## src/rtl/uart_pkg.sv

```systemverilog
// Shared UART definitions: receiver FSM state encoding, oversampling ratio
// and parity-type selectors.
package uart_pkg;

    // Baud ticks per serial bit.
    localparam int unsigned OVERSAMPLE = 16;

    // Parity-type selectors for PAR_TYP.
    localparam int unsigned EVEN = 0;
    localparam int unsigned ODD  = 1;

    typedef enum logic [2:0] {
        IDLE   = 3'd0,
        START  = 3'd1,
        DATA   = 3'd2,
        PARITY = 3'd3,
        STOP   = 3'd4
    } uart_state_e;

endpackage

```

## src/rtl/uart_rx_sync.sv

```systemverilog
// Two-flop synchronizer for one asynchronous bit.
// Both flops reset to 1, the idle level of a serial line.
// Ports:
//   clk - system clock
//   rst - synchronous active-high reset
//   d   - asynchronous input
//   q   - synchronized output
module uart_rx_sync (
    input  logic clk,
    input  logic rst,
    input  logic d,
    output logic q
);

    logic meta;

    // Metastability stage followed by the output stage.
    always_ff @(posedge clk) begin
        if (rst) begin
            meta <= 1'b1;
            q    <= 1'b1;
        end else begin
            meta <= d;
            q    <= meta;
        end
    end

endmodule

```

## src/rtl/uart_rx.sv

```systemverilog
// UART receiver with 16x oversampling. Data is sent LSB first, and each bit
// is sampled mid-bit. The frame has one start bit, DATA_BITS data bits, an
// optional parity bit and a stop period of SB_TICK ticks.
// Build option: define UART_RX_PARITY_EN to expect a parity bit after the
// data. Without it, DATA goes straight to STOP and parity_err is tied to 0.
// Ports:
//   clk        - system clock
//   rst        - synchronous active-high reset
//   tick       - one-clk baud strobe at 16x the bit rate
//   rx         - asynchronous serial input, idle high
//   rx_data    - last received word, registered
//   rx_done    - one-clk pulse per completed frame (good or errored)
//   parity_err - parity mismatch on the last frame, held until next rx_done
//   frame_err  - stop bit sampled low on the last frame, held likewise
module uart_rx
    import uart_pkg::*;
#(
    parameter int unsigned DATA_BITS = 8,
    parameter int unsigned PAR_TYP   = EVEN,
    parameter int unsigned SB_TICK   = 16
) (
    input  logic                 clk,
    input  logic                 rst,
    input  logic                 tick,
    input  logic                 rx,
    output logic [DATA_BITS-1:0] rx_data,
    output logic                 rx_done,
    output logic                 parity_err,
    output logic                 frame_err
);

    // The tick counter is 4 bits and widens only for stop periods above 16 ticks.
    localparam int unsigned TICK_W = (SB_TICK > OVERSAMPLE) ? $clog2(SB_TICK) : 4;
    localparam int unsigned BIT_W  = (DATA_BITS > 1) ? $clog2(DATA_BITS) : 1;

    localparam logic [TICK_W-1:0] TICK_MID  = TICK_W'(OVERSAMPLE / 2 - 1);
    localparam logic [TICK_W-1:0] TICK_LAST = TICK_W'(OVERSAMPLE - 1);
    localparam logic [TICK_W-1:0] STOP_LAST = TICK_W'(SB_TICK - 1);
    localparam logic [BIT_W-1:0]  BIT_LAST  = BIT_W'(DATA_BITS - 1);

    // Parameter sanity checks, evaluated at elaboration.
    if (PAR_TYP > ODD) begin : g_bad_par_typ
        $error("uart_rx: PAR_TYP must be 0 (even) or 1 (odd)");
    end
    if (DATA_BITS == 0 || SB_TICK == 0) begin : g_bad_size
        $error("uart_rx: DATA_BITS and SB_TICK must be non-zero");
    end

    logic                 rx_s;

    uart_state_e          state_q, state_d;
    logic [TICK_W-1:0]    s_q, s_d;
    logic [BIT_W-1:0]     n_q, n_d;
    logic [DATA_BITS-1:0] b_q, b_d;

    logic [DATA_BITS-1:0] data_d;
    logic                 done_d;
    logic                 ferr_d;

    uart_rx_sync u_sync (
        .clk (clk),
        .rst (rst),
        .d   (rx),
        .q   (rx_s)
    );

`ifdef UART_RX_PARITY_EN
    logic perr_q, perr_d;
    logic perr_out_d;
    logic exp_par;

    // Parity bit the transmitter should have sent for the shifted-in word.
    assign exp_par = (PAR_TYP == ODD) ? ~(^b_q) : (^b_q);
`endif

    // State, counters, shift register and registered outputs.
    always_ff @(posedge clk) begin
        if (rst) begin
            state_q    <= IDLE;
            s_q        <= '0;
            n_q        <= '0;
            b_q        <= '0;
            rx_data    <= '0;
            rx_done    <= 1'b0;
            frame_err  <= 1'b0;
`ifdef UART_RX_PARITY_EN
            perr_q     <= 1'b0;
            parity_err <= 1'b0;
`endif
        end else begin
            state_q    <= state_d;
            s_q        <= s_d;
            n_q        <= n_d;
            b_q        <= b_d;
            rx_data    <= data_d;
            rx_done    <= done_d;
            frame_err  <= ferr_d;
`ifdef UART_RX_PARITY_EN
            perr_q     <= perr_d;
            parity_err <= perr_out_d;
`endif
        end
    end

`ifndef UART_RX_PARITY_EN
    assign parity_err = 1'b0;
`endif

    // Next-state and output logic. Apart from the start detect in IDLE,
    // everything advances only on tick.
    always_comb begin
        state_d = state_q;
        s_d     = s_q;
        n_d     = n_q;
        b_d     = b_q;
        data_d  = rx_data;
        done_d  = 1'b0;
        ferr_d  = frame_err;
`ifdef UART_RX_PARITY_EN
        perr_d     = perr_q;
        perr_out_d = parity_err;
`endif

        case (state_q)
            IDLE: begin
                if (!rx_s) begin
                    state_d = START;
                    s_d     = '0;
                    n_d     = '0;
                end
            end

            // Recheck the line in the middle of the start bit to reject glitches.
            START: begin
                if (tick) begin
                    if (s_q == TICK_MID) begin
                        s_d     = '0;
                        state_d = rx_s ? IDLE : DATA;
                    end else begin
                        s_d = s_q + TICK_W'(1);
                    end
                end
            end

            // Shift right with the new bit entering at the MSB, so the LSB ends up at bit 0.
            DATA: begin
                if (tick) begin
                    if (s_q == TICK_LAST) begin
                        s_d = '0;
                        b_d = DATA_BITS'({rx_s, b_q} >> 1);
                        if (n_q == BIT_LAST) begin
                            n_d = '0;
`ifdef UART_RX_PARITY_EN
                            state_d = PARITY;
`else
                            state_d = STOP;
`endif
                        end else begin
                            n_d = n_q + BIT_W'(1);
                        end
                    end else begin
                        s_d = s_q + TICK_W'(1);
                    end
                end
            end

`ifdef UART_RX_PARITY_EN
            PARITY: begin
                if (tick) begin
                    if (s_q == TICK_LAST) begin
                        s_d     = '0;
                        perr_d  = (rx_s != exp_par);
                        state_d = STOP;
                    end else begin
                        s_d = s_q + TICK_W'(1);
                    end
                end
            end
`endif

            // The stop sample completes the frame whether or not it is errored.
            STOP: begin
                if (tick) begin
                    if (s_q == STOP_LAST) begin
                        s_d     = '0;
                        state_d = IDLE;
                        data_d  = b_q;
                        ferr_d  = ~rx_s;
                        done_d  = 1'b1;
`ifdef UART_RX_PARITY_EN
                        perr_out_d = perr_q;
`endif
                    end else begin
                        s_d = s_q + TICK_W'(1);
                    end
                end
            end

            default: begin
                state_d = IDLE;
            end
        endcase
    end

endmodule

```

## config.mk

```make
export PLATFORM = ihp-sg13g2
export DESIGN_NAME = uart_rx
export DESIGN_NICKNAME = d
export VERILOG_FILES = /design/src/rtl/uart_pkg.sv /design/src/rtl/uart_rx_sync.sv /design/src/rtl/uart_rx.sv
export SDC_FILE = /design/constraint.sdc
export NUM_CORES = 1
export LEC_CHECK = 0
export BUFFER_PORTS_ARGS = -buffer_cell sg13g2_buf_2
export CORE_MARGIN = 22
export CORE_UTILIZATION = 46
export CTS_CLUSTER_SIZE = 5
export DETAILED_ROUTE_END_ITERATION = 10
export PLACE_DENSITY_LB_ADDON = 0.08
export SLEW_MARGIN = 10
export SYNTH_ARGS = -nofsm -noshare
export SYNTH_HDL_FRONTEND = slang
export SYNTH_HIERARCHICAL = 1
export SYNTH_SLANG_ARGS = --single-unit
```

## constraint.sdc

```tcl
create_clock -name clk -period 1.8 [get_ports clk]
set_input_delay 0.36 -clock clk [delete_from_list [all_inputs] [get_ports clk]]
set_output_delay 0.36 -clock clk [all_outputs]
set_load 0.02 [all_outputs]
```

## ihp-sg13g2_excerpts/config.mk

```make
# From ihp-sg13g2/config.mk (excerpt)
# The design's config.mk overrides what is set with ?=.
export DONT_USE_CELLS += \
sg13g2_lgcp_1 \
sg13g2_sighold \
sg13g2_slgcp_1 \
sg13g2_dfrbp_2
export IO_PLACER_V ?= Metal2
export IO_PLACER_H ?= Metal3
export CORE_MARGIN ?= 17.5
export PLACE_DENSITY ?= 0.65
export MIN_ROUTING_LAYER    ?= Metal2
export MAX_ROUTING_LAYER    ?= Metal5
```

## ihp-sg13g2_excerpts/tech.lef

```lef
# From ihp-sg13g2/lef/sg13g2_tech.lef (excerpt)
LAYER Metal2
  TYPE ROUTING ;
  DIRECTION VERTICAL ;
  PITCH 0.48 ;
  WIDTH 0.20 ;
END Metal2
LAYER Metal3
  TYPE ROUTING ;
  DIRECTION HORIZONTAL ;
  PITCH 0.42 ;
  WIDTH 0.20 ;
END Metal3
LAYER Metal4
  TYPE ROUTING ;
  DIRECTION VERTICAL ;
  PITCH 0.48 ;
  WIDTH 0.20 ;
END Metal4
LAYER Metal5
  TYPE ROUTING ;
  DIRECTION HORIZONTAL ;
  PITCH 0.42 ;
  WIDTH 0.20 ;
END Metal5
# From ihp-sg13g2/lef/sg13g2_stdcell.lef (excerpt)
SITE CoreSite
  CLASS CORE ;
  SIZE 0.48 BY 3.78 ;
END CoreSite
```

## ihp-sg13g2_excerpts/setRC.tcl

```tcl
# From ihp-sg13g2/setRC.tcl (excerpt)
# kohm/um and pF/um, for estimates until the routed wires are extracted.
set_layer_rc -layer Metal2 -resistance 2.53519E-03 -capacitance 1.69121E-04
set_layer_rc -layer Metal3 -resistance 1.54329E-03 -capacitance 1.82832E-04
set_layer_rc -layer Metal4 -resistance 6.31424E-04 -capacitance 1.66454E-04
set_layer_rc -layer Metal5 -resistance 6.84051E-04 -capacitance 8.57431E-05
set_wire_rc -signal -resistance 2.07259E-03 -capacitance 1.73072E-04
set_wire_rc -clock -resistance 2.48603E-03 -capacitance 1.44812E-04
```

## ihp-sg13g2_excerpts/cells.lib

```liberty
/* Parts of the Liberty data used for synthesis and timing (excerpt, values as in the source). It
   holds, for a selection of cell families, the type with the most total area after synthesis of the
   first run. Some cells of the worst setup path after layout of the first run are included. Some of
   that path's arcs have their delay table, with only the index points near the path's slews and
   loads. Further tables are examples, with their first few index points only. Everything else is
   left out. */
/* ihp-sg13g2/lib/sg13g2_stdcell_typ_1p20V_25C.lib */
library (sg13g2_stdcell_typ_1p20V_25C) {
  delay_model : table_lookup;
  capacitive_load_unit (1,pf);
  leakage_power_unit : "1pW";
  time_unit : "1ns";
  voltage_unit : "1V";
  nom_temperature : 25;
  nom_voltage : 1.2;
  operating_conditions (sg13g2_stdcell_typ_1p20V_25C) {
    process : 1;
    temperature : 25;
    voltage : 1.2;
  }
  lu_table_template (TIMING_DELAY_7x7ds1) {
    variable_1 : input_net_transition;
    variable_2 : total_output_net_capacitance;
  }
  power_lut_template (passive_POWER_7x1ds1) {
    variable_1 : input_transition_time;
  }
  cell (sg13g2_a21oi_1) {
    area : 9.072;
    cell_leakage_power : 114.477;
    pin (Y) {
      direction : "output";
      function : "!((A1*A2)+B1)";
      timing () {
        related_pin : "A2";
        timing_sense : negative_unate;
        timing_type : combinational;
        cell_fall (TIMING_DELAY_7x7ds1) {
          index_1 ("0.0186, 0.0966");
          index_2 ("0.001, 0.0234");
          values ( \
            "0.0437264, 0.138243", \
            "0.0725252, 0.175583" \
          );
        }
      }
    }
    pin (A1) {
      direction : "input";
      capacitance : 0.00301392;
      rise_capacitance : 0.00298592;
      fall_capacitance : 0.00304192;
    }
    pin (A2) {
      direction : "input";
      capacitance : 0.00304949;
      rise_capacitance : 0.00309582;
      fall_capacitance : 0.00300316;
    }
    pin (B1) {
      direction : "input";
      capacitance : 0.00287829;
      rise_capacitance : 0.0029488;
      fall_capacitance : 0.00280779;
    }
  }
  cell (sg13g2_and3_1) {
    area : 12.7008;
    pin (X) {
      direction : "output";
      function : "(A*B*C)";
      timing () {
        related_pin : "A";
        timing_sense : positive_unate;
        timing_type : combinational;
        cell_rise (TIMING_DELAY_7x7ds1) {
          index_1 ("0.0966, 0.174");
          index_2 ("0.0234, 0.039");
          values ( \
            "0.197818, 0.242069", \
            "0.222502, 0.266775" \
          );
        }
      }
    }
    pin (A) {
      direction : "input";
      capacitance : 0.00253572;
      rise_capacitance : 0.0025286;
      fall_capacitance : 0.00254283;
    }
    pin (B) {
      direction : "input";
      capacitance : 0.00251441;
      rise_capacitance : 0.00255653;
      fall_capacitance : 0.00247229;
    }
    pin (C) {
      direction : "input";
      capacitance : 0.00252248;
      rise_capacitance : 0.00257661;
      fall_capacitance : 0.00246835;
    }
  }
  cell (sg13g2_buf_1) {
    area : 7.2576;
    pin (X) {
      direction : "output";
      function : "A";
      timing () {
        related_pin : "A";
        timing_sense : positive_unate;
        timing_type : combinational;
        cell_fall (TIMING_DELAY_7x7ds1) {
          index_1 ("0.3294, 0.6408, 1.263");
          index_2 ("0.001, 0.0234");
          values ( \
            "0.132725, 0.194589", \
            "0.16867, 0.237272", \
            "0.212305, 0.292907" \
          );
        }
      }
    }
    pin (A) {
      direction : "input";
      capacitance : 0.00226339;
      rise_capacitance : 0.00229273;
      fall_capacitance : 0.00223405;
    }
  }
  cell (sg13g2_dfrbpq_1) {
    area : 48.9888;
    cell_leakage_power : 510.516;
    pin (Q) {
      direction : "output";
      function : "IQ";
      timing () {
        related_pin : "CLK";
        timing_sense : non_unate;
        timing_type : rising_edge;
        cell_rise (TIMING_DELAY_7x7ds1) {
          index_1 ("0.0186, 0.0966");
          index_2 ("0.0234, 0.039, 0.0648");
          values ( \
            "0.221556, 0.264872, 0.336742", \
            "0.259702, 0.303134, 0.374646" \
          );
        }
      }
    }
    pin (CLK) {
      direction : "input";
      capacitance : 0.00276968;
      rise_capacitance : 0.00296935;
      fall_capacitance : 0.00253673;
      internal_power () {
        rise_power (passive_POWER_7x1ds1) {
          index_1 ("0.0186, 0.0966, 0.174");
          values ( \
            "0.0110468, 0.0106605, 0.0106869" \
          );
        }
      }
    }
    pin (D) {
      direction : "input";
      capacitance : 0.00141962;
      rise_capacitance : 0.00140953;
      fall_capacitance : 0.00142972;
    }
    pin (RESET_B) {
      direction : "input";
      capacitance : 0.00508666;
      rise_capacitance : 0.00509659;
      fall_capacitance : 0.00507838;
    }
    ff (IQ,IQN) {
      clear : "RESET_B'";
      clocked_on : "CLK";
      next_state : "D";
    }
  }
  cell (sg13g2_nand2_1) {
    area : 7.2576;
    cell_leakage_power : 81.2456;
    pin (Y) {
      direction : "output";
      function : "!(A*B)";
      timing () {
        related_pin : "B";
        timing_sense : negative_unate;
        timing_type : combinational;
        cell_rise (TIMING_DELAY_7x7ds1) {
          index_1 ("0.0186, 0.0966");
          index_2 ("0.001, 0.0234, 0.039");
          values ( \
            "0.0264791, 0.090237, 0.133536", \
            "0.0522366, 0.133473, 0.178013" \
          );
        }
      }
    }
    pin (A) {
      direction : "input";
      capacitance : 0.00288593;
      rise_capacitance : 0.00292764;
      fall_capacitance : 0.00284422;
    }
    pin (B) {
      direction : "input";
      capacitance : 0.00297812;
      rise_capacitance : 0.00309603;
      fall_capacitance : 0.0028602;
    }
  }
}
```

The excerpt's cells in the synthesized netlist of the first run.
Instances and area: dfrbpq_1 (count 30, area of all instances 1469.7 um^2); nand2_1 (count 39, area of all instances 283.0 um^2); a21oi_1 (count 25, area of all instances 226.8 um^2); buf_1 (count 6, area of all instances 43.5 um^2); and3_1 (count 1, area of all instances 12.7 um^2); other types (26) (count 72, area of all instances 733.0 um^2); total (count 173, area of all instances 2768.7 um^2).

Worst setup path after layout of the first run, arc by arc. Loads are pin plus wire capacitance. Wire resistance can move a delay away from a plain table lookup.

Kind: reg2reg. Clock arrival at the launching flip-flop: 0.2134 ns.

Arc by arc: dfrbpq_1 (arc CLK -> Q, edge in and out rise -> rise, input wire delay 0.0000 ns, input slew 0.0350 ns, load 0.0262 pF, arc delay 0.2372 ns); and3_1 (arc A -> X, edge in and out rise -> rise, input wire delay 0.0004 ns, input slew 0.1122 ns, load 0.0381 pF, arc delay 0.2440 ns); nand4_1 (arc B -> Y, edge in and out rise -> fall, input wire delay 0.0011 ns, input slew 0.1645 ns, load 0.0351 pF, arc delay 0.4002 ns); buf_1 (arc A -> X, edge in and out fall -> fall, input wire delay 0.0006 ns, input slew 0.4053 ns, load 0.0164 pF, arc delay 0.1850 ns); nand2_1 (arc B -> Y, edge in and out fall -> rise, input wire delay 0.0002 ns, input slew 0.0674 ns, load 0.0082 pF, arc delay 0.0664 ns); a21oi_1 (arc A2 -> Y, edge in and out rise -> fall, input wire delay 0.0001 ns, input slew 0.0530 ns, load 0.0042 pF, arc delay 0.0703 ns).

Data arrival time: 1.4192 ns. Data required time: 1.8935 ns. Slack: 0.4743 ns.

==> results.yml, run 1 <==
sta:
  hold_viol: 0
  slew_headroom_pct: 83.8
  max_freq_mhz: 754
  rsz0062_at_grt: "no"
  slew_violations: 0
  drv_fanout: 0
  fin_worst_skew_ns: 0.00489
  period_needed_ns: 1.33
  finalCritPeriodShare_pct: 73.6
  worst_slew_pin_slew_ns: 0.405
  tns_ns: 0
  final-setup-viol-count: 0
routing:
  wl_metal3_mm: 1.88
  vias_per_cell: 5.41
  wl_per_cell_um: 19.0
  detail-route-antenna-nets: 0
  route.detailed.drc: 0
  wl_mm: 4.27
  wl_metal2_mm: 2.31
  drtIter0Drc: 34
  first_pass_iters: 4
  wl_metal4_um: 62
  via_count: 1217
global_route:
  grt_pass1_vias: 1241
  grt_max_degree: 9
  grt_util_metal3_pct: 7.03
  grt.busiest_layer: "Metal2"
  grt_antenna_before_repair: 0
  grt_use_metal2_pct: 11.2
  grt_overflow_total: 0
  grt_usage_pct: 4.41
  grt_use_metal4_pct: 0
  grt_pass1_wl_mm: 7.03
floorplanning:
  die_y_um: 122
  rows: 20
  initial_core_util_pct: 47.4
  die-area_um2: 14800
  io_pins: 15
  tap_cells: 0
  die_width_um: 122
  coreArea_um2: 5840
worst_hold_path:
  hp-class: "flip-flop to flip-flop"
  hold_depth: 2
  min-delay-start: "b_q[0]"
  min_to: "rx_data[0]"
finish:
  n_antenna_cell: 0
  fillCellCount: 348
  fin_area_um2: 3190
  most-common-layout-cells: "39 x nand2_1, 30 x dfrbpq_1, 30 x tiehi"
  final_common_cell: "nand2_1"
  post-route-util_pct: 54.5
  drive_above_1_share_pct: 12.0
  area_delta_synth_final_pct: 15.1
  fin_nets: 229
place:
  port_buffers: 13
  gp_congestion: 0.474
  hpwl_mm: 3.29
  place_area_um2: 3040
logic_synthesis:
  synth_comb_area_leader: "simple AND/OR/NAND/NOR gates"
  syn_avg_cell_area_um2: 16.0
  ys_warn_count: 4
  synthSimpleGateAreaFrac_pct: 26.3
  netlist_area_um2: 2770
  synth-xor-area-share_pct: 0.524
  synthCells: 173
  synthMuxAreaShare_pct: 1.97
  yosysSeqAreaShare_pct: 53.1
  synth-seq-cells: 30
  synth_compound_gate_area_share_pct: 11.9
  ys_types: 31
clock_tree:
  htree_num_levels: 3
  cts_root_buf: "buf_4"
  cts_resized: 0
  ctsHoldBuffers: 0
  clock_sinks: 30
  clockBufferDepth: 2
  cts_tree: "done"
  cts_setup_buffers: 0
  clk-insertion-delay-late_ns: 0.22
  clk_transition_reported_paths_ns: 0.04
  cts_made_buffers: 9
critical_path:
  r2r-end: "rx_data[1]"
  cp_data_required_time_ns: 1.89
  reg2reg_from: "s_q[0]"
  max_stage_delay_ns: 0.40
  critPathLaunchType: "flip-flop"
  worstPathCellList: "and3_1 > nand4_1 > buf_1 > nand2_1 > a21oi_1"
  arrival_ns: 1.42
  worst-setup-path-type: "flip-flop to flip-flop"
  critical_path.max_fanout: 8
  cpMaxStageDelayCell: "nand4_1"
  r2r_slack_ns: 0.47
  cp_top_family: "simple AND/OR/NAND/NOR gates"
  crit_buf_inv: 1
  cp-end-kind: "flip-flop"
  worstRegToRegCells: 5
power:
  leakage_nw: 174
  powerDensity_nw_per_um2: 403
  vdd_drop_max_uv: 2490
job:
  max-cap-violations: 0
run_status:
  outcome: "finished clean"
[power breakdown]
part           internal [mW]  switching, mW
clock                  0.186          0.155
combinational         0.0122         0.0273
sequential             0.901        0.00249
total                   1.10          0.184
[through the flow]
stage	instances	hold slack [ns]	total power, mW	setup slack, ns
2_1_floorplan	201	0.271	0.942	0.719
3_3_place_gp	214	0.277	0.950	0.479
3_5_place_dp	214	0.287	0.951	0.364
4_1_cts	225	0.299	1.29	0.452
5_1_grt	225	0.297	1.33	0.360
6_report	225	0.296	1.28	0.474
[cell type report]
type                            count  area, um2  area share [%]
Clock inverter                      2       10.9           0.342
Tie cell                           31        225            7.06
Timing Repair Buffer               25        205            6.44
Inverter                            3       16.3           0.513
Clock buffer                        9        131            4.10
Multi-Input combinational cell    125       1130            35.4
Sequential cell                    30       1470            46.1
[cells in the mapped netlist]
| cell type | number | area share [%] |
|---|---|---|
| nand3_1 | 5 | 1.6 |
| or4_1 | 1 | 0.52 |
| buf_2 | 3 | 0.98 |
| a21oi_1 | 25 | 8.2 |
| or3_1 | 3 | 1.4 |
| xnor2_1 | 1 | 0.52 |
| tielo | 1 | 0.26 |
| a221oi_1 | 1 | 0.52 |
| nor2b_1 | 2 | 0.66 |
| a21oi_2 | 1 | 0.52 |
| nor2b_2 | 1 | 0.46 |
| and4_1 | 2 | 1.0 |
| nand4_1 | 3 | 1.2 |
| nand2b_1 | 5 | 1.6 |
| nor2_2 | 2 | 0.79 |
| buf_4 | 1 | 0.52 |
| inv_1 | 3 | 0.59 |
| buf_1 | 6 | 1.6 |
| nand2_1 | 39 | 10 |
| and3_1 | 1 | 0.46 |
| or2_1 | 2 | 0.66 |
| buf_8 | 2 | 1.7 |
| and2_1 | 1 | 0.33 |
| o21ai_1 | 7 | 2.3 |
| nand2_2 | 1 | 0.39 |
| nor2_1 | 14 | 3.7 |
| nor3_1 | 4 | 1.3 |
| dfrbpq_1 | 30 | 53 |
| a22oi_1 | 1 | 0.39 |
| tiehi | 2 | 0.52 |
| mux2_1 | 3 | 2.0 |
[state kept, by name, summed over array words and instances (netlist names)]
name	flops
b_q	8
frame_err	1
n_q	3
rx_data	8
rx_done	1
s_q	4
state_q	3
u_sync/meta	1
u_sync/q	1
[cells by family (layout without fill, tap and decap cells)]
family	Yosys count	after routing
and+or+nand+nor	86	86
AOI/OAI and AO/OA	35	35
DFF	30	30
buffers and inverters	15	39
other	3	31
muxes	3	3
xor gates and xnor gates	1	1
[worst max path at each step]
stage	depth (start not counted)	endpoint	startpoint
6_report	5	rx_data[1]	s_q[0]
3_5_place_dp	6	rx_data[1]	tick
3_3_place_gp	6	rx_data[6]	tick
5_1_grt	5	rx_data[1]	s_q[0]
4_1_cts	5	rx_data[1]	s_q[0]
2_1_floorplan	4	state_q[1]	tick
[metal layers]
| metal | vias up | share of wire, % |
|---|---|---|
| Metal1 | 671 | - |
| Metal4 | 2 | 1.5 |
| Metal3 | 18 | 44 |
| Metal5 | - | 0.33 |
| Metal2 | 526 | 54 |
[worst min-delay path, stage by stage, from the launching register on]
cell,delay [ns]
dfrbpq_1,0.18
nand2_1,0.04
a21oi_1,0.05
Note: power is estimated with default switching activity, not from simulation.
==> run 2, diff against run 1 <==
==> constraint.sdc (replaced) <==
create_clock -name clk -period 1.1 [get_ports clk]
set_input_delay 0.22 -clock clk [delete_from_list [all_inputs] [get_ports clk]]
set_output_delay 0.22 -clock clk [all_outputs]
set_load 0.02 [all_outputs]
==> run 2 against run 1 <==
Against the previous run: via count rose by 2.1%; critical path type unchanged; hold slack got worse by 0.13 ns; maximum frequency rose by 25%; largest power group unchanged; highest routed layer is now Metal4; core utilization rose by 2.8 points; cell count rose by 7.1%; sequential power rose by 64%.
==> results.yml, run 2 (synthesis results as in run 1) <==
sta:
  worst_slew_pin_slew_ns: 0.288
  rsz0062_at_grt: "yes"
  max_freq_mhz: 943
  worst_slack_ns: 0.0396
  period_needed_ns: 1.06
  slew_headroom_pct: 88.5
  hold_ws_ns: 0.167
  final-setup-viol-count: 0
  finalCritPeriodShare_pct: 96.4
  fin_worst_skew_ns: 0.00582
  drv_fanout: 0
  slew_violations: 0
  hold_viol: 0
finish:
  fin_area_um2: 3350
  drive_above_1_share_pct: 18.3
  final_common_cell: "nand2_1"
  top_regs: "b_q: 8 flops, rx_data: 8 flops, s_q: 4 flops"
  final_cells: 241
  n_antenna_cell: 0
  most-common-layout-cells: "39 x nand2_1, 30 x tiehi, 26 x dfrbpq_1"
  area_delta_synth_final_pct: 21.0
  fin_nets: 245
place:
  dp_slack_ns: -0.00911
  hpwl_mm: 3.34
  port_buffers: 13
  place_area_um2: 3110
  gp_congestion: 0.475
  placed_cells: 222
critical_path:
  cp-end-kind: "flip-flop"
  cpMaxStageDelayCell: "mux2_1"
  worst-setup-path-type: "flip-flop to flip-flop"
  cp_top_family: "simple AND/OR/NAND/NOR gates"
  worstPathCellList: "and3_2 > nor2b_2 > o21ai_1 > a221oi_1 > mux2_1"
  max_stage_delay_ns: 0.22
  arrival_ns: 1.16
  critical_path.max_fanout: 4
  cp_data_required_time_ns: 1.20
  critPathLaunchType: "flip-flop"
  crit_buf_inv: 0
clock_tree:
  htree_num_levels: 3
  clock_sinks: 30
  cts_made_buffers: 9
  cts_tree: "done"
  clockBufferDepth: 2
  clk-insertion-delay-late_ns: 0.22
  ctsHoldBuffers: 0
  cts_root_buf: "buf_4"
  clk_transition_reported_paths_ns: 0.04
global_route:
  grt_pass1_vias: 1348
  grt_overflow_total: 0
  grt_antenna_before_repair: 0
  grt_pass1_wl_mm: 7.62
  grt_usage_pct: 4.78
  grt_max_degree: 9
power:
  vdd_drop_max_uv: 5300
  leakage_nw: 165
  powerDensity_nw_per_um2: 631
worst_hold_path:
  hp-class: "input pin to flip-flop"
routing:
  vias_per_cell: 5.15
  via_count: 1242
  first_pass_iters: 4
  route.detailed.drc: 0
  wl_per_cell_um: 18.8
  detail-route-antenna-nets: 0
  wl_mm: 4.52
  drtIter0Drc: 70
floorplanning:
  die_y_um: 122
  rows: 20
  die-area_um2: 14800
  tap_cells: 0
  coreArea_um2: 5840
  die_width_um: 122
  initial_core_util_pct: 47.4
  io_pins: 15
run_status:
  outcome: "finished clean"
job:
  max-cap-violations: 0
[run 2: cell types whose count changed in the layout (fill, tap and decap cells not counted), sizes merged]
| cell | previous run | this run |
|---|---|---|
| buf | 34 | 50 |
[run 2: worst reg2reg max path: stages (launching register included)]
cell and delay, ns:
dfrbpq_1 0.18, and3_2 0.16, nor2b_2 0.12, o21ai_1 0.07, a221oi_1 0.19, mux2_1 0.22
[run 2: metal layers]
layer,routed length (um),GRT usage [%]
Metal5,0,0
Metal4,69,0
Metal3,1930,7.50
Metal2,2520,12.2
[run 2: where the power goes]
part | internal, mW | total, mW | switching [mW]
Combinational | 0.0262 | 0.0752 | 0.0490
Sequential | 1.48 | 1.48 | 0.00513
Clock | 0.304 | 0.558 | 0.254
Total | 1.81 | 2.11 | 0.308
[run 2: worst paths after layout]
path	start	endpoint	slack, ns	cells after the start
max	s_q[0]	state_q[2]	0.04	5
min	rx	u_sync/meta	0.17	2
min reg2reg	rx_data[3]	rx_data[3]	0.29	2
max reg2reg	s_q[0]	state_q[2]	0.04	5
[run 2: timing repair]
item | in CTS | in global routing
setup endpoints to repair | 7 | 26
pin swaps | 0 | 3
setup buffers | 0 | 8
hold endpoints to repair | 0 | 0
gates resized for setup | 3 | 13
[run 2: final cells by class]
cell class / instances / area (um2)
sequential: 30 / 1480
timing repair buffer: 41 / 354
clock buffer: 9 / 131
tie: 31 / 225
fill: 341 / 2490
clock inverter: 2 / 10.9
inverter: 3 / 16.3
multi-input combinational: 125 / 1140
[run 2: metrics by stage]
step,utilization (%),setup TNS (ns),total power [mW]
floorplan,-,0,1.54
global placement,53.2,0,1.56
detailed placement,53.2,-0.00911,1.56
CTS,55.8,0,2.13
global route,57.4,-0.0214,2.19
finish,57.4,0,2.11
==> run 3, diff against run 2 <==
--- a/config.mk
+++ b/config.mk
@@ -7,10 +7,11 @@
 export LEC_CHECK = 0
 export BUFFER_PORTS_ARGS = -buffer_cell sg13g2_buf_2
 export CORE_MARGIN = 22
-export CORE_UTILIZATION = 46
+export CORE_UTILIZATION = 52
 export CTS_CLUSTER_SIZE = 5
 export DETAILED_ROUTE_END_ITERATION = 10
 export PLACE_DENSITY_LB_ADDON = 0.08
+export SETUP_SLACK_MARGIN = 0.5
 export SLEW_MARGIN = 10
 export SYNTH_ARGS = -nofsm -noshare
 export SYNTH_HDL_FRONTEND = slang
==> run 3 against run 2 <==
Against the previous run: largest cell class unchanged; register-to-register slack barely moved; worst setup slack got worse by 0.0069 ns; non-clock buffer count is 22 higher; cell count rose by 11%; critical endpoint unchanged; count of clock-buffer cells in the layout rose by 5; total power increased by 4.2%; hold slack better by 0.0021 ns; design area is 21% higher; via count is 12% higher; critical path depth rose by 1; first-iteration DRC count down 2.9%.
==> results.yml, run 3 (synthesis results as in run 1) <==
run_status:
  outcome: "finished clean"
critical_path:
  arrival_ns: 1.17
  worstRegToRegCells: 6
  cp-end-kind: "flip-flop"
  critPathLaunchType: "flip-flop"
  cp_data_required_time_ns: 1.20
  critical_path.max_fanout: 3
  worst-setup-path-type: "flip-flop to flip-flop"
floorplanning:
  tap_cells: 0
  die-area_um2: 13700
  rows: 19
  io_pins: 15
  die_width_um: 117
  initial_core_util_pct: 53.2
  die_y_um: 117
  coreArea_um2: 5210
clock_tree:
  cts_tree: "done"
  clock_sinks: 30
  cts_made_buffers: 9
  cts_root_buf: "buf_4"
  clockBufferDepth: 2
  htree_num_levels: 3
  clk_transition_reported_paths_ns: 0.04
  clk-insertion-delay-late_ns: 0.22
finish:
  top_regs: "b_q: 8 flops, rx_data: 8 flops, s_q: 4 flops"
  n_antenna_cell: 0
  multi_input_area_um2: 1370
  final_common_cell: "buf_1"
  post-route-util_pct: 77.7
  fillCellCount: 220
  seq_area_um2: 1500
  fin_area_um2: 4050
  fin_nets: 267
  drive_above_1_share_pct: 43.3
  area_delta_synth_final_pct: 46.1
  most-common-layout-cells: "39 x buf_1, 31 x nand2_2, 30 x tiehi"
  final_cells: 268
sta:
  worst_slack_ns: 0.0327
  period_needed_ns: 1.07
  fin_worst_skew_ns: 0.00568
  rsz0062_at_grt: "yes"
  finalCritPeriodShare_pct: 97.0
  final-setup-viol-count: 0
  slew_violations: 0
  worst_slew_pin_slew_ns: 0.295
  hold_viol: 0
  max_freq_mhz: 937
  slew_headroom_pct: 88.2
  drv_fanout: 0
place:
  placed_cells: 222
  place_area_um2: 3250
  port_buffers: 13
  hpwl_mm: 3.27
  dp_slack_ns: -0.0286
  gp_congestion: 0.485
global_route:
  grt_overflow_total: 0
  grt_usage_pct: 5.54
  grt_antenna_before_repair: 0
  grt_pass1_wl_mm: 8.32
  grt_max_degree: 9
  grt_pass1_vias: 1410
routing:
  detail-route-antenna-nets: 0
  via_count: 1396
  wl_per_cell_um: 19.9
  first_pass_iters: 4
  drtIter0Drc: 68
  wl_mm: 5.34
  route.detailed.drc: 0
  vias_per_cell: 5.21
power:
  finalPower_mw: 2.20
  vdd_drop_max_uv: 4450
  leakage_nw: 104
  powerDensity_nw_per_um2: 545
job:
  max-cap-violations: 0
worst_hold_path:
  hold_depth: 2
  hp-class: "input pin to flip-flop"
run 3: cell count changes in the layout (fill, tap and decap cells not counted), sizes merged:
cell / before / now
buf: 50 / 77
run 3: metrics by stage:
stage	hold slack (ns)	setup TNS [ns]
floorplan	0.271	0
CTS	0.157	0
finish	0.169	0
global route	0.153	0
detailed placement	0.284	-0.0455
global placement	0.283	0
run 3: repair_timing:
action                                  CTS  global route
pin swaps                                 9            16
hold buffers                              0             0
endpoints found under the setup margin   38            38
setup buffers                            19            11
resized for setup                        46            20
run 3: path summary, 6_finish.rpt:
kind	start	end	slack [ns]
max	s_q[0]	state_q[2]	0.03
min	rx	u_sync/meta	0.17
max reg2reg	s_q[0]	state_q[2]	0.03
min reg2reg	u_sync/meta	u_sync/q	0.30
run 3: layer usage:
layer	track usage, %	wire length, um	up-vias	share of wire (%)
Metal5	0	0	-	0
Metal4	0.174	198	0	3.7
Metal3	7.83	1950	41	37
Metal2	15.1	3190	600	60
Metal1	-	-	755	-
run 3: critical path, stage by stage, from the launching register on:
cell	delay (ns)
dfrbpq_2	0.19
and3_2	0.17
buf_2	0.10
nand2_2	0.04
a221oi_1	0.16
buf_2	0.13
mux2_1	0.17
run 3: cell type report:
cell class,instances,share of cell area (%)
timing repair buffer,63,18.8
inverter,3,0.404
clock buffer,14,4.13
tie,31,5.56
sequential,30,37.0
multi-input combinational,125,33.8
clock inverter,2,0.269
run 3: report_power, final:
part	internal [mW]	total (mW)	switching, mW
logic	0.0321	0.0881	0.0560
clock network	0.355	0.634	0.279
registers	1.48	1.48	0.00459
